[src/rtl/fir_stage_sequencer.sv]
// fir_stage_sequencer: block-level ap_ctrl_hs sequencer for the FIR core.
// Runs the shift loop, then the MAC loop, latches latencies, guards stalls.
module fir_stage_sequencer #(
   parameter int CNT_W   = 16,
   parameter int TIMEOUT = 1024
) (
   input  logic             ap_clk,
   input  logic             ap_rst,
   input  logic             ap_start,
   output logic             ap_done,
   output logic             ap_idle,
   output logic             ap_ready,
   output logic             shift_start,
   input  logic             shift_ready,
   input  logic             shift_done,
   output logic             mac_start,
   input  logic             mac_ready,
   input  logic             mac_done,
   input  logic             err_clear,
   output logic             err_timeout,
   output logic [CNT_W-1:0] shift_cycles,
   output logic [CNT_W-1:0] mac_cycles,
   output logic [CNT_W-1:0] total_cycles
);

   typedef enum logic [2:0] {
      S_IDLE,
      S_SHIFT,
      S_MAC,
      S_DONE,
      S_ERR
   } state_t;

   localparam logic [CNT_W-1:0] CNT_MAX = '1;
   localparam bit               WD_EN   = (TIMEOUT > 0);
   localparam logic [63:0]      TO_VAL  = 64'(TIMEOUT);

   state_t           state_q, state_d;
   logic             ack_q, ack_d;
   logic [CNT_W-1:0] cnt_q, cnt_d;
   logic [CNT_W-1:0] shift_lat_q, shift_lat_d;
   logic [CNT_W-1:0] shift_cyc_q, shift_cyc_d;
   logic [CNT_W-1:0] mac_cyc_q, mac_cyc_d;
   logic [CNT_W-1:0] total_cyc_q, total_cyc_d;

   logic             stage_done;
   logic             stage_ready;
   logic [CNT_W-1:0] cnt_inc;
   logic             wd_hit;

   function automatic logic [CNT_W-1:0] sat_add(
      input logic [CNT_W-1:0] a,
      input logic [CNT_W-1:0] b
   );
      logic [CNT_W:0] s;
      s = {1'b0, a} + {1'b0, b};
      return s[CNT_W] ? CNT_MAX : s[CNT_W-1:0];
   endfunction

   // route the live sub-block handshake for the current stage
   always_comb begin
      stage_done  = 1'b0;
      stage_ready = 1'b0;
      unique case (1'b1)
         (state_q == S_SHIFT): begin
            stage_done  = shift_done;
            stage_ready = shift_ready;
         end
         (state_q == S_MAC): begin
            stage_done  = mac_done;
            stage_ready = mac_ready;
         end
         default: ;
      endcase
   end

   // stage count including this cycle, and the watchdog trip on it
   always_comb begin
      cnt_inc = (cnt_q == CNT_MAX) ? cnt_q : cnt_q + CNT_W'(1);
      wd_hit  = WD_EN && (64'(cnt_inc) >= TO_VAL);
   end

   // next-state, handshake and latency latching
   always_comb begin
      state_d     = state_q;
      ack_d       = ack_q;
      cnt_d       = cnt_q;
      shift_lat_d = shift_lat_q;
      shift_cyc_d = shift_cyc_q;
      mac_cyc_d   = mac_cyc_q;
      total_cyc_d = total_cyc_q;
      unique case (state_q)
         S_IDLE: begin
            cnt_d = '0;
            ack_d = 1'b0;
            if (ap_start) state_d = S_SHIFT;
         end
         S_SHIFT, S_MAC: begin
            cnt_d = cnt_inc;
            if (stage_ready) ack_d = 1'b1;
            if (stage_done) begin
               cnt_d = '0;
               ack_d = 1'b0;
               if (state_q == S_SHIFT) begin
                  shift_lat_d = cnt_inc;
                  state_d     = S_MAC;
               end else begin
                  shift_cyc_d = shift_lat_q;
                  mac_cyc_d   = cnt_inc;
                  total_cyc_d = sat_add(shift_lat_q, cnt_inc);
                  state_d     = S_DONE;
               end
            end else if (wd_hit) begin
               state_d = S_ERR;
            end
         end
         S_DONE: state_d = S_IDLE;
         S_ERR: begin
            if (err_clear) state_d = S_IDLE;
         end
         default: state_d = S_IDLE;
      endcase
   end

   // state and counter registers, synchronous reset
   always_ff @(posedge ap_clk) begin
      if (ap_rst) begin
         state_q     <= S_IDLE;
         ack_q       <= 1'b0;
         cnt_q       <= '0;
         shift_lat_q <= '0;
         shift_cyc_q <= '0;
         mac_cyc_q   <= '0;
         total_cyc_q <= '0;
      end else begin
         state_q     <= state_d;
         ack_q       <= ack_d;
         cnt_q       <= cnt_d;
         shift_lat_q <= shift_lat_d;
         shift_cyc_q <= shift_cyc_d;
         mac_cyc_q   <= mac_cyc_d;
         total_cyc_q <= total_cyc_d;
      end
   end

   assign ap_idle      = (state_q == S_IDLE);
   assign ap_done      = (state_q == S_DONE);
   assign ap_ready     = (state_q == S_DONE);
   assign err_timeout  = (state_q == S_ERR);
   assign shift_start  = (state_q == S_SHIFT) && !ack_q;
   assign mac_start    = (state_q == S_MAC) && !ack_q;
   assign shift_cycles = shift_cyc_q;
   assign mac_cycles   = mac_cyc_q;
   assign total_cycles = total_cyc_q;

endmodule

[config.mk]
export PLATFORM = ihp-sg13g2
export DESIGN_NAME = fir_stage_sequencer
export DESIGN_NICKNAME = d
export VERILOG_FILES = /design/src/rtl/fir_stage_sequencer.sv
export SDC_FILE = /design/constraint.sdc
export NUM_CORES = 1
export LEC_CHECK = 0
export BUFFER_PORTS_ARGS = -buffer_cell sg13g2_buf_2
export CAP_MARGIN = 25
export CORE_ASPECT_RATIO = 1.25
export CORE_UTILIZATION = 50
export DETAILED_ROUTE_END_ITERATION = 10
export GPL_TIMING_DRIVEN = 0
export PLACE_DENSITY_LB_ADDON = 0.3
export RECOVER_POWER = 50
export SLEW_MARGIN = 15
export SYNTH_ARGS = -nofsm -noshare
export SYNTH_HDL_FRONTEND = slang
export SYNTH_SLANG_ARGS = --single-unit
[constraint.sdc]
create_clock -name ap_clk -period 2.6 [get_ports ap_clk]
set_input_delay 0.52 -clock ap_clk [delete_from_list [all_inputs] [get_ports ap_clk]]
set_output_delay 0.52 -clock ap_clk [all_outputs]
set_load 0.005 [all_outputs]
==> results summary, run 1 <==
The final clock skew is 0.00862 ns. The placed cell count is 829. The number of well taps came out at 0. The number of antenna diodes in the final layout is 0. The number of design-rule violations left by the first detailed-router iteration came out at 375. The mapped netlist covers 0.00956 mm². The Metal3 capacity usage during global routing is 14.1%.

The highest ir drop seen on vdd is 0.00810 V. The core area is 0.0187 mm². The average size of a mapped cell came out at 14.7 µm². The worst hold slack came out at 0.295 ns.

The layer flagged by global routing as most heavily used is Metal2. For this run the aggregate overflow at the end of global routing stands at 0. In the global route stage, Metal4 resource usage came out at 0.347%. Dividing the detail-routed wire length by the instance count gives 24.8 µm. The final critical-path required period came out at 2.49 ns. Max-cap violations in this run came to 0. The number of endpoints with negative hold slack in the final report came out at 0. The total of buffers placed on input and output ports is 60.

The initial utilization of the core area, before any placement, comes to 51.2%. The normalized max-slew margin is 86.8%. The number of buffers created by CTS came out at 17. The maximum net fanout on the critical path is 8. The root buffer cell chosen for the clock tree is buf_8. In this run, post-CTS hold repair placed 0 buffers. The relative area change from synthesis to final layout is 23.8%.

The pin count of the biggest net entering global routing is 17. Global routing used 9.84% of the available tracks. By area the synthesized netlist is led by dfrbpq_1 43%, nand2_1 6.5%, a21oi_1 5.6%, nor2_1 5.5%, o21ai_1 4.3%. 62 I/O pins were placed. The arrival time of data at the critical path endpoint came out at 2.66 ns.

The final reports fail on max-fanout violations. The max-fanout violation count was 1. The total routed wirelength is 21.5 mm.

The longest clock path from root to sink contains 2 buffers. The clock-pin transition on the worst setup and hold timing paths is 0.03 ns. Summed over all nets, the half-perimeter wirelength after detailed placement is 16.9 mm.

The worst setup path is captured at a flip-flop. The leakage dissipation came out at 493 nW. Setup violations remaining at the end of the flow were counted as 0.

The total via count after detailed routing is 5249. The fraction of Metal2 tracks used by global routing is 26.5%. The worst setup path is launched from a flip-flop. At the pin with the least slew margin, the transition time is 0.331 ns.

Measured along the x axis, the die boundary spans 159 µm. The number of sinks handled by clock tree synthesis is 84. The number of antenna violations at the first check in global routing came to 0. The total chip power is 3.76 mW.

The share of the cycle needed by the critical path after routing came out at 95.7%. The fraction of layout cells with a size suffix above 1 is 10.0%. The remaining design rule violation count came out at 0. By startpoint and endpoint, the worst setup path is classified as reg2reg.

The max-slew violation count is 0. The final RePlAce weighted congestion came out at 0.509. The count of nets left with antenna violations once routing finished came out at 0. The detailed-routing iteration count for the pre-antenna-repair pass is 5. The count of H-tree levels built during CTS came out at 4.

The share of the core filled with cells is 63.4%. Summed over its instances, the top area cell type makes up 43.1% of the synthesized netlist area. The power density over the cells came out at 317 mW/mm². The insertion delay to the later sink of the worst-skew pair came out at 0.30 ns.

The number of global-route vias before repair was 5065. The number of distinct library cells after synthesis came out at 35. The count of yosys warnings during synthesis is 1. The path class of the tightest hold or removal check is reg2reg. The initialized floorplan defines 40 standard-cell rows. TritonCTS built the clock tree. The run finished, with violations left. The die outline area is 0.0301 mm². The synthesized instance count came out at 648. Counting flops and latches in the post-synthesis netlist gives 84.

The summed negative setup slack over all endpoints is 0 ns. Using the TritonRoute via totals, the vias-per-cell ratio works out to 6.05. Data on the critical path is required at its endpoint by 2.77 ns. The sequential element share of the synthesized area came out at 43.1%. The final non-filler cell total came out at 868. The number of nets in the finished design is 866. dfrbpq_1 takes more of the synthesized area than any other cell. The height of the die came out at 190 µm. The first global-routing pass estimated 34.0 mm of wire. The fmax is 402 MHz.
## power by group
| part | switching, mW | internal [mW] | total (mW) |
|---|---|---|---|
| combinational | 0.318 | 0.180 | 0.498 |
| sequential | 0.0275 | 1.86 | 1.89 |
| clock | 0.436 | 0.934 | 1.37 |
## cell usage in the layout (no fill, tap or decap), drive strengths merged
master	instances
nand2b	11
nand4	5
xnor2	22
a221oi	8
nor2	73
nand3b	2
o21ai	45
buf	199
and3	11
a21o	9
xor2	6
and2	13
nor4	6
a22oi	27
or2	11
or3	3
inv	25
or4	2
a21oi	72
and4	6
tiehi	84
nor3	31
nor2b	9
nand2	87
nand3	15
mux2	2
dfrbpq	84
## worst paths after layout
| check | startpoint | endpoint | slack, ns | depth (start not counted) |
|---|---|---|---|---|
| setup / recovery | cnt_q[0]$_SDFFE_PP0P_ | total_cycles[12]$_SDFFE_PP0P_ | 0.11 | 15 |
| hold reg to reg | mac_cycles[5]$_SDFFE_PP0P_ | mac_cycles[5]$_SDFFE_PP0P_ | 0.29 | 2 |
| hold / removal | mac_cycles[5]$_SDFFE_PP0P_ | mac_cycles[5]$_SDFFE_PP0P_ | 0.29 | 2 |
| setup reg to reg | cnt_q[0]$_SDFFE_PP0P_ | total_cycles[12]$_SDFFE_PP0P_ | 0.11 | 15 |
## cell usage after synthesis, drive strengths merged
| cell | number |
|---|---|
| a21o | 9 |
| a21oi | 72 |
| a221oi | 8 |
| a22oi | 27 |
| and2 | 13 |
| and3 | 11 |
| and4 | 6 |
| buf | 74 |
| dfrbpq | 84 |
| inv | 13 |
| mux2 | 2 |
| nand2 | 87 |
| nand2b | 11 |
| nand3 | 15 |
| nand3b | 2 |
| nand4 | 5 |
| nor2 | 73 |
| nor2b | 9 |
| nor3 | 31 |
| nor4 | 6 |
| o21ai | 45 |
| or2 | 11 |
| or3 | 3 |
| or4 | 2 |
| tiehi | 1 |
| xnor2 | 22 |
| xor2 | 6 |
## metrics by stage
step           cell area [µm²]  worst slack [ns]
6_report                 11800             0.112
3_5_place_dp             11000            -0.370
2_1_floorplan            10200             0.545
4_1_cts                  11800            0.0154
5_1_grt                  11800          -0.00463
3_3_place_gp             10700             0.283
## cell families (layout without fill, tap and decap cells)
group	count (synthesis)	count (layout)	synth area share (%)
AO/OA/AOI/OAI	161	161	17.3
XOR/XNOR	28	28	4.25
buffers and inverters	87	224	9.49
flip-flops	84	84	43.1
multiplexers	2	2	0.380
other	1	84	0.0760
AND/OR/NAND/NOR	285	285	25.4
## layout make-up
cell class	instances	area [µm²]
Buffer	74	840
Tie cell	84	610
Fill cell	993	6820
Multi-Input combinational cell	476	4540
Clock buffer	17	749
Inverter	13	70.8
Sequential cell	84	4120
Clock inverter	12	65.3
Timing Repair Buffer	108	838
## critical path: stages, from the launching register on
cell and delay, ns:
dfrbpq_1 0.18, buf_2 0.09, buf_1 0.17, nand4_1 0.13, buf_2 0.14, nor3_1 0.22
a21oi_2 0.19, a221oi_1 0.21, a21o_2 0.19, buf_4 0.11, buf_2 0.14, a22oi_1 0.09
buf_1 0.12, nand2b_1 0.10, a221oi_1 0.18, a21oi_2 0.09
## state kept, by name (all words and copies together) (netlist names)
register / count
total_cycles: 16
ack_q: 1
state_q: 3
cnt_q: 16
mac_cycles: 16
shift_lat_q: 16
shift_cycles: 16
## what timing repair did
item,4_1_cts,5_1_grt
setup buffers,2,8
endpoints found under the setup margin,12,8
resized for setup,6,8
pin swaps,1,6
## metal layers
metal   part of all wire, %  vias to the layer above  wire, µm
Metal1                    -                     2616         -
Metal2                   53                     2416     11500
Metal3                   40                      217      8640
Metal4                  6.4                        0      1370
Metal5                    0                        -         0
Power figures use the tool's default switching activity.
==> inputs of run 2 (changes only) <==
Settings changed: PLACE_DENSITY from default to 0.68, PLACE_DENSITY_LB_ADDON 0.3 to default.
==> run 2 against run 1 <==
The flow still finishes with violations (max-fanout violations). Sequential share of layout area shrank 0.31 points. Combinational power is essentially flat. Clock skew grew 0.020 ns. Via count shrank 0.13%.
==> results summary, run 2 (synthesis results as in run 1) <==
The total routed wirelength came out at 21.7 mm (+0.83%). The final clock skew came out at 0.0282 ns (+0.0196 ns). The power density over the cells is 315 mW/mm² (-0.83%). The number of buffers added to fix hold violations after cts was 0 (unchanged).

The final setup violation count came to 0 (unchanged). The wire length of the first global-routing pass is 33.7 mm (-0.72%). The height of the die came out at 190 µm (unchanged). The leakage dissipation is 480 nW (-2.5%). The starting density of the core came to 51.2% (unchanged).

The count of H-tree levels built during CTS came out at 4 (unchanged). The number of nets in the finished design came out at 876 (+1.2%). The final reports fail on max-fanout violations.

The number of buffers created by CTS was 17 (unchanged). The number of placement rows came out at 40 (unchanged). The actual transition at the worst max-transition pin was 0.327 ns (-0.00479 ns). The summed negative setup slack over all endpoints is 0 ns (unchanged).

The part of the power in registers came out at 50.2% (about the same). The fraction of layout cells with a size suffix above 1 is 10.1% (+0.11 points). The overall die width was 159 µm (unchanged).

STA classifies the critical path endpoint as a flip-flop. The largest buffer count on any clock path is 2 (unchanged). The flow ran to the end, but the final reports show violations. The total overflow reported by the global router came to 0 (unchanged). The number of top-level design ports is 62 (unchanged). The clock-pin transition on the worst setup and hold timing paths is 0.03 ns (about the same). The normalized max-slew margin is 87.0% (+0.19 points). The fmax is 412 MHz (+2.5%). The total of buffers placed on input and output ports is 60 (unchanged). The max-slew violation count is 0 (unchanged). The path type of the worst min-delay path is reg2reg. In the layout the commonest cells are 144 x buf_1, 85 x nand2_1, 84 x tiehi. STA classifies the critical path startpoint as a flip-flop. The power share of the clock group came out at 36.5% (about the same). The final critical-path setup slack is 0.171 ns (+0.0598 ns).

The maximum net fanout on the critical path came out at 8 (unchanged). The remaining design rule violation count came out at 0 (unchanged). The count of nets left with antenna violations after detail routing came out at 0 (unchanged). The number of max-cap violations came out at 0 (unchanged). The total via count after detailed routing is 5242 (-0.13%).

The fraction of power spent switching nets came out at 20.7% (-0.058 points). The ratio of routed vias to standard cells came to 5.97 (-1.3%). The power spent charging and discharging nets came out at 780 µW (-0.18%). The worst setup path is of the reg2reg kind.

The relative area change from synthesis to final layout came out at 24.9%. The cell sitting at the root of the clock tree is a buf_8. The number of well taps came out at 0 (unchanged). The share of the cycle needed by the critical path after routing is 93.4% (-2.3 points).

The detailed-routing iteration count for the pre-antenna-repair pass came out at 5 (unchanged). The number of endpoints with negative hold slack in the final report is 0 (unchanged). The final critical-path required period came out at 2.43 ns (-0.0598 ns). The wire length per cell is 24.7 µm (-0.32%). The number of design-rule violations left by the first detailed-router iteration is 366 (-2.4%). The insertion delay to the later sink of the worst-skew pair was 0.31 ns (about the same).

The final RePlAce weighted congestion is 0.513 (+0.71%). The data required time at the worst endpoint is 2.78 ns (about the same). The number of sinks handled by clock tree synthesis is 84 (unchanged).

The number of antenna violations at the first check in global routing is 0 (unchanged). The max-fanout violation count was 1 (unchanged). The pin count of the biggest net entering global routing is 17 (unchanged). The number of global-route vias before repair came to 5092 (+0.53%). Setup repair after global routing left no endpoint under its margin. The setup slack at placement came out at -0.410 ns (-0.0403 ns).

The die outline area came out at 0.0301 mm² (unchanged). The internal power summed over all cells is 2.98 mW (+0.17%). The total half-perimeter wirelength after legalization and detailed placement came out at 17.1 mm (+1.3%). TritonCTS built the clock tree.

The core area was 0.0187 mm² (unchanged). The number of fill cells in the layout is 1029 (+3.6%). The combinational group share of total power came out at 13.3% (about the same).

The total global routing track utilization came out at 9.87% (+0.036 points). The highest ir drop seen on vdd came out at 0.00704 V (-13%). The arrival time of data at the critical path endpoint came out at 2.61 ns (-0.05 ns). The diode insertion count for antenna repair is 0 (unchanged). The leading cell type in the layout, fill and taps excluded is buf_1.
## run 2: cell count changes in the layout (fill, tap and decap cells not counted)
cell,before,now
dfrbpq_1,84,83
buf_2,22,24
nand2_2,3,2
nor3_2,0,1
nor3_1,31,30
nand2_1,84,85
buf_4,10,5
dfrbpq_2,0,1
buf_1,135,144
buf_8,16,20
## run 2: worst max-delay path, stage by stage, from the launching register on
cell and delay, ns:
dfrbpq_1 0.18, buf_8 0.07, buf_1 0.15, and4_1 0.18, buf_2 0.10, nand4_1 0.19, a22oi_1 0.17, and4_1 0.18
a22oi_1 0.06, a21o_2 0.19, buf_4 0.10, buf_2 0.13, a22oi_1 0.09, buf_1 0.14, o21ai_1 0.08, a221oi_1 0.19
a21oi_2 0.10
## run 2: area by class of cell
class | count | area, µm² | share of cell area (%)
Buffer | 74 | 858 | 7.19
Clock buffer | 17 | 749 | 6.28
Clock inverter | 12 | 65.3 | 0.547
Inverter | 13 | 70.8 | 0.593
Multi-Input combinational cell | 476 | 4540 | 38.1
Sequential cell | 84 | 4120 | 34.5
Tie cell | 84 | 610 | 5.11
Timing Repair Buffer | 118 | 925 | 7.75
## run 2: path summary, 6_finish.rpt
kind | from | endpoint | slack, ns | cells past startpoint
setup / recovery | cnt_q[8]$_SDFFE_PP0P_ | total_cycles[12]$_SDFFE_PP0P_ | 0.17 | 16
hold / removal | shift_cycles[4]$_SDFFE_PP0P_ | shift_cycles[4]$_SDFFE_PP0P_ | 0.29 | 2
setup reg to reg | cnt_q[8]$_SDFFE_PP0P_ | total_cycles[12]$_SDFFE_PP0P_ | 0.17 | 16
hold reg to reg | shift_cycles[4]$_SDFFE_PP0P_ | shift_cycles[4]$_SDFFE_PP0P_ | 0.29 | 2
## run 2: layer usage
layer	global-route usage, %	share of wire (%)	wire length (µm)	vias to the layer above
Metal2	26.1	53	11500	2397
Metal1	-	-	-	2639
Metal3	14.8	42	9190	202
Metal4	0	4.8	1030	4
Metal5	0	0.032	7	-
## run 2: timing repair
item | CTS | global route
setup endpoints to repair | 12 | 13
setup buffers | 2 | 18
gates cloned | 0 | 0
gates resized for setup | 6 | 12
pin swaps | 1 | 10
## run 2: metrics by stage
stage / utilization, % / hold slack [ns] / cells / area [µm²] / power (mW)
after floorplan: - / 0.278 / 731 / 10200 / 2.22
after global placement: 57.4 / 0.287 / 791 / 10700 / 2.36
after detailed placement: 58.9 / 0.290 / 829 / 11000 / 2.40
after CTS: 63.4 / 0.299 / 860 / 11800 / 3.78
after global routing: 64.0 / 0.310 / 878 / 11900 / 3.90
final: 64.0 / 0.293 / 878 / 11900 / 3.76
## run 2: power groups by stage
stage          logic (mW)  registers (mW)  clock network, mW
3_5_place_dp        0.495            1.90                  0
6_report            0.500            1.89               1.37
2_1_floorplan       0.323            1.89                  0
5_1_grt             0.557            1.89               1.46
4_1_cts             0.501            1.89               1.39
3_3_place_gp        0.454            1.90                  0
==> inputs of run 3 (changes only) <==
Settings changed: PLACE_DENSITY 0.68 to default, PLACE_DENSITY_LB_ADDON from default to 0.25.
==> run 3 against run 2 <==
The run still ends with max-fanout violations unresolved. Clock power is essentially flat. Sequential power about the same. Design area is 0.61% lower. Clock skew fell by 0.022 ns. Final cell count is 0.57% lower. First-iteration DRC count up 21%. Largest cell class unchanged.
==> results summary, run 3 (synthesis results as in run 1) <==
The number of well taps came to 0 (unchanged). The number of sinks handled by clock tree synthesis is 84 (unchanged). The number of buffers created by CTS came out at 17 (unchanged). The final non-filler cell total was 873 (-0.57%).

The highest ir drop seen on vdd is 0.00770 V (+9.5%). STA classifies the critical path startpoint as a flip-flop. The worst hold path depth came out at 2 (unchanged). In this run the clock root is driven by a buf_8. The leading cell type in the layout, fill and taps excluded is buf_1. The checks that failed: max-fanout violations.

The critical path is of the reg2reg type. The largest buffer count on any clock path is 2 (unchanged). The insertion delay to the later sink of the worst-skew pair is 0.30 ns (about the same). The total global routing track utilization is 9.81% (-0.065 points). The overall die width is 159 µm (unchanged). In this run the worst hold path is classified as reg2reg. The combinational group share of total power is 13.5% (+0.2 points).

The worst stage delay on the critical path is 0.22 ns (+0.03 ns). The final clock skew came to 0.00585 ns (-0.0223 ns). The diode insertion count for antenna repair came to 0 (unchanged). In this design, the critical path's most frequently occurring cell is buf_2. The critical path starts at cnt_q[0]$_SDFFE_PP0P_.

The wire length per cell came out at 24.9 µm (+0.87%). The leakage dissipation is 494 nW (+2.8%). In this run the critical register-to-register path is launched from cnt_q[0]$_SDFFE_PP0P_.

The power spent charging and discharging nets is 779 µW (-0.15%). The total routed wirelength came to 21.8 mm (+0.30%). The power share of the clock group came out at 36.3% (-0.2 points). The number of max-cap violations was 0 (unchanged). The run finished, with violations left.

The actual transition at the worst max-transition pin is 0.324 ns (-0.00225 ns). The max-slew violation count is 0 (unchanged). The part of the power in registers came out at 50.3% (about the same). The power density over the cells was 316 mW/mm² (+0.52%). The total overflow reported by the global router is 0 (unchanged). The die outline area is 0.0301 mm² (unchanged). The final RePlAce weighted congestion came out at 0.508 (-0.98%). The normalized max-slew margin was 87.1% (+0.090 points).

The remaining design rule violation count is 0 (unchanged). The ratio of routed vias to standard cells is 6.04 (+1.1%). The summed area of non-filler cells in the final layout is 0.0119 mm² (-0.61%). The number of global-route vias before repair came out at 5000 (-1.8%). The data required time at the worst endpoint is 2.78 ns (about the same). The fmax is 401 MHz (-2.7%). STA classifies the critical path endpoint as a flip-flop. The fraction of power spent switching nets was 20.7% (about the same). The number of endpoints with negative hold slack in the final report came out at 0 (unchanged). The starting density of the core is 51.2% (unchanged).

The detailed-routing iteration count for the pre-antenna-repair pass was 4 (-1). The count of nets left with antenna violations after detail routing came to 0 (unchanged). The total via count after detailed routing is 5271 (+0.55%). The total half-perimeter wirelength after legalization and detailed placement is 17.1 mm (about the same). The multi-input combinational cell area came to 0.00454 mm² (unchanged). The top cell types in the final layout, fill and taps aside, are 140 x buf_1, 84 x nand2_1, 84 x dfrbpq_1, 84 x tiehi, 72 x nor2_1.

TritonCTS built the clock tree. The pin count of the biggest net entering global routing was 17 (unchanged). The number of fill cells in the layout came out at 972 (-5.5%). The total of buffers placed on input and output ports is 60 (unchanged).

The setup slack at placement was -0.313 ns (+0.0974 ns). The slowest stage of the critical path belongs to the cell nor3_1. The number of top-level design ports is 62 (unchanged). The wire length of the first global-routing pass came to 33.7 mm (about the same). The relative area change from synthesis to final layout came out at 24.2%. The arrival time of data at the critical path endpoint came out at 2.67 ns (+0.06 ns). The share of the core filled with cells is 63.6% (-0.39 points). The share of the cycle needed by the critical path after routing is 96.0% (+2.5 points).

The summed negative setup slack over all endpoints is 0 ns (unchanged). The critical path goes through buf_2 -> buf_1 -> nand4_1 -> buf_2 -> nor3_1 -> a21oi_2 -> a221oi_1 -> a21o_2 -> buf_4 -> buf_2 -> a22oi_1 -> buf_2 -> nand2b_1 -> a221oi_1 -> a21oi_2. The internal power summed over all cells is 2.98 mW (about the same). The cell area after placement is 0.0110 mm² (unchanged).

The number of antenna violations at the first check in global routing was 0 (unchanged). The final setup violation count is 0 (unchanged). The core area came out at 0.0187 mm² (unchanged). The final critical-path required period is 2.49 ns (+0.0662 ns). The count of H-tree levels built during CTS came out at 4 (unchanged).

The max-fanout violation count came out at 1 (unchanged). The number of cells on the worst reg-to-reg path is 15 (-1). The fraction of layout cells with a size suffix above 1 came out at 10.2% (+0.058 points). The placed cell count came to 829 (unchanged). The number of design-rule violations left by the first detailed-router iteration came out at 443 (+21%). The final critical-path setup slack is 0.105 ns (-0.0662 ns). The clock-pin transition on the worst setup and hold timing paths is 0.03 ns (about the same).

The number of placement rows came out at 40 (unchanged). The area taken by flip-flops and latches was 0.00412 mm² (about the same). The maximum net fanout on the critical path came to 8 (unchanged). The hold path startpoint is mac_cycles[12]$_SDFFE_PP0P_. The number of nets in the finished design came to 871 (-0.57%).

The height of the die is 190 µm (unchanged).
==> run 3: stage by stage <==
stage	power, mW	hold slack [ns]
finish	3.76	0.294
global route	3.88	0.311
CTS	3.77	0.298
detailed placement	2.40	0.290
global placement	2.35	0.286
floorplan	2.22	0.278
==> run 3: per-layer routing <==
metal	global-route usage, %	share of wire, %	wire length, µm
Metal5	0	0.11	24
Metal3	13.9	41	8830
Metal2	26.6	52	11300
Metal4	0.467	7.3	1600
==> run 3: layout make-up <==
cell class / instances / area share, %
multi-input cells: 476 / 38.3
flip-flops and latches: 84 / 34.7
repair buffers: 114 / 7.45
plain buffers: 73 / 6.99
clock buffers: 17 / 6.31
tie cells: 84 / 5.14
inverters: 13 / 0.596
clock inverters: 12 / 0.550
==> run 3: path summary, 6_finish.rpt <==
check	to	slack (ns)
hold / removal	mac_cycles[12]$_SDFFE_PP0P_	0.29
setup / recovery	total_cycles[12]$_SDFFE_PP0P_	0.11
setup reg to reg	total_cycles[12]$_SDFFE_PP0P_	0.11
hold reg to reg	mac_cycles[12]$_SDFFE_PP0P_	0.29
==> run 3: worst max-delay path, delay by kind of cell (launching register included) <==
kind | cells | cell delay, ns
AO/OA/AOI/OAI | 6 | 0.97
buffers and inverters | 6 | 0.75
flip-flops | 1 | 0.18
AND/OR/NAND/NOR | 3 | 0.45
==> run 3: power groups by stage <==
stage	sequential (mW)	clock (mW)	combinational [mW]
CTS	1.89	1.38	0.501
floorplan	1.89	0	0.323
detailed placement	1.90	0	0.496
global placement	1.90	0	0.453
global route	1.89	1.43	0.558
finish	1.89	1.36	0.505
==> run 3: timing repair <==
item / 4_1_cts / 5_1_grt
hold buffers: 0 / 0
cloned: 0 / 0
resized for setup: 5 / 10
pin swaps: 1 / 10
setup buffers: 3 / 13
endpoints found under the setup margin: 10 / 12
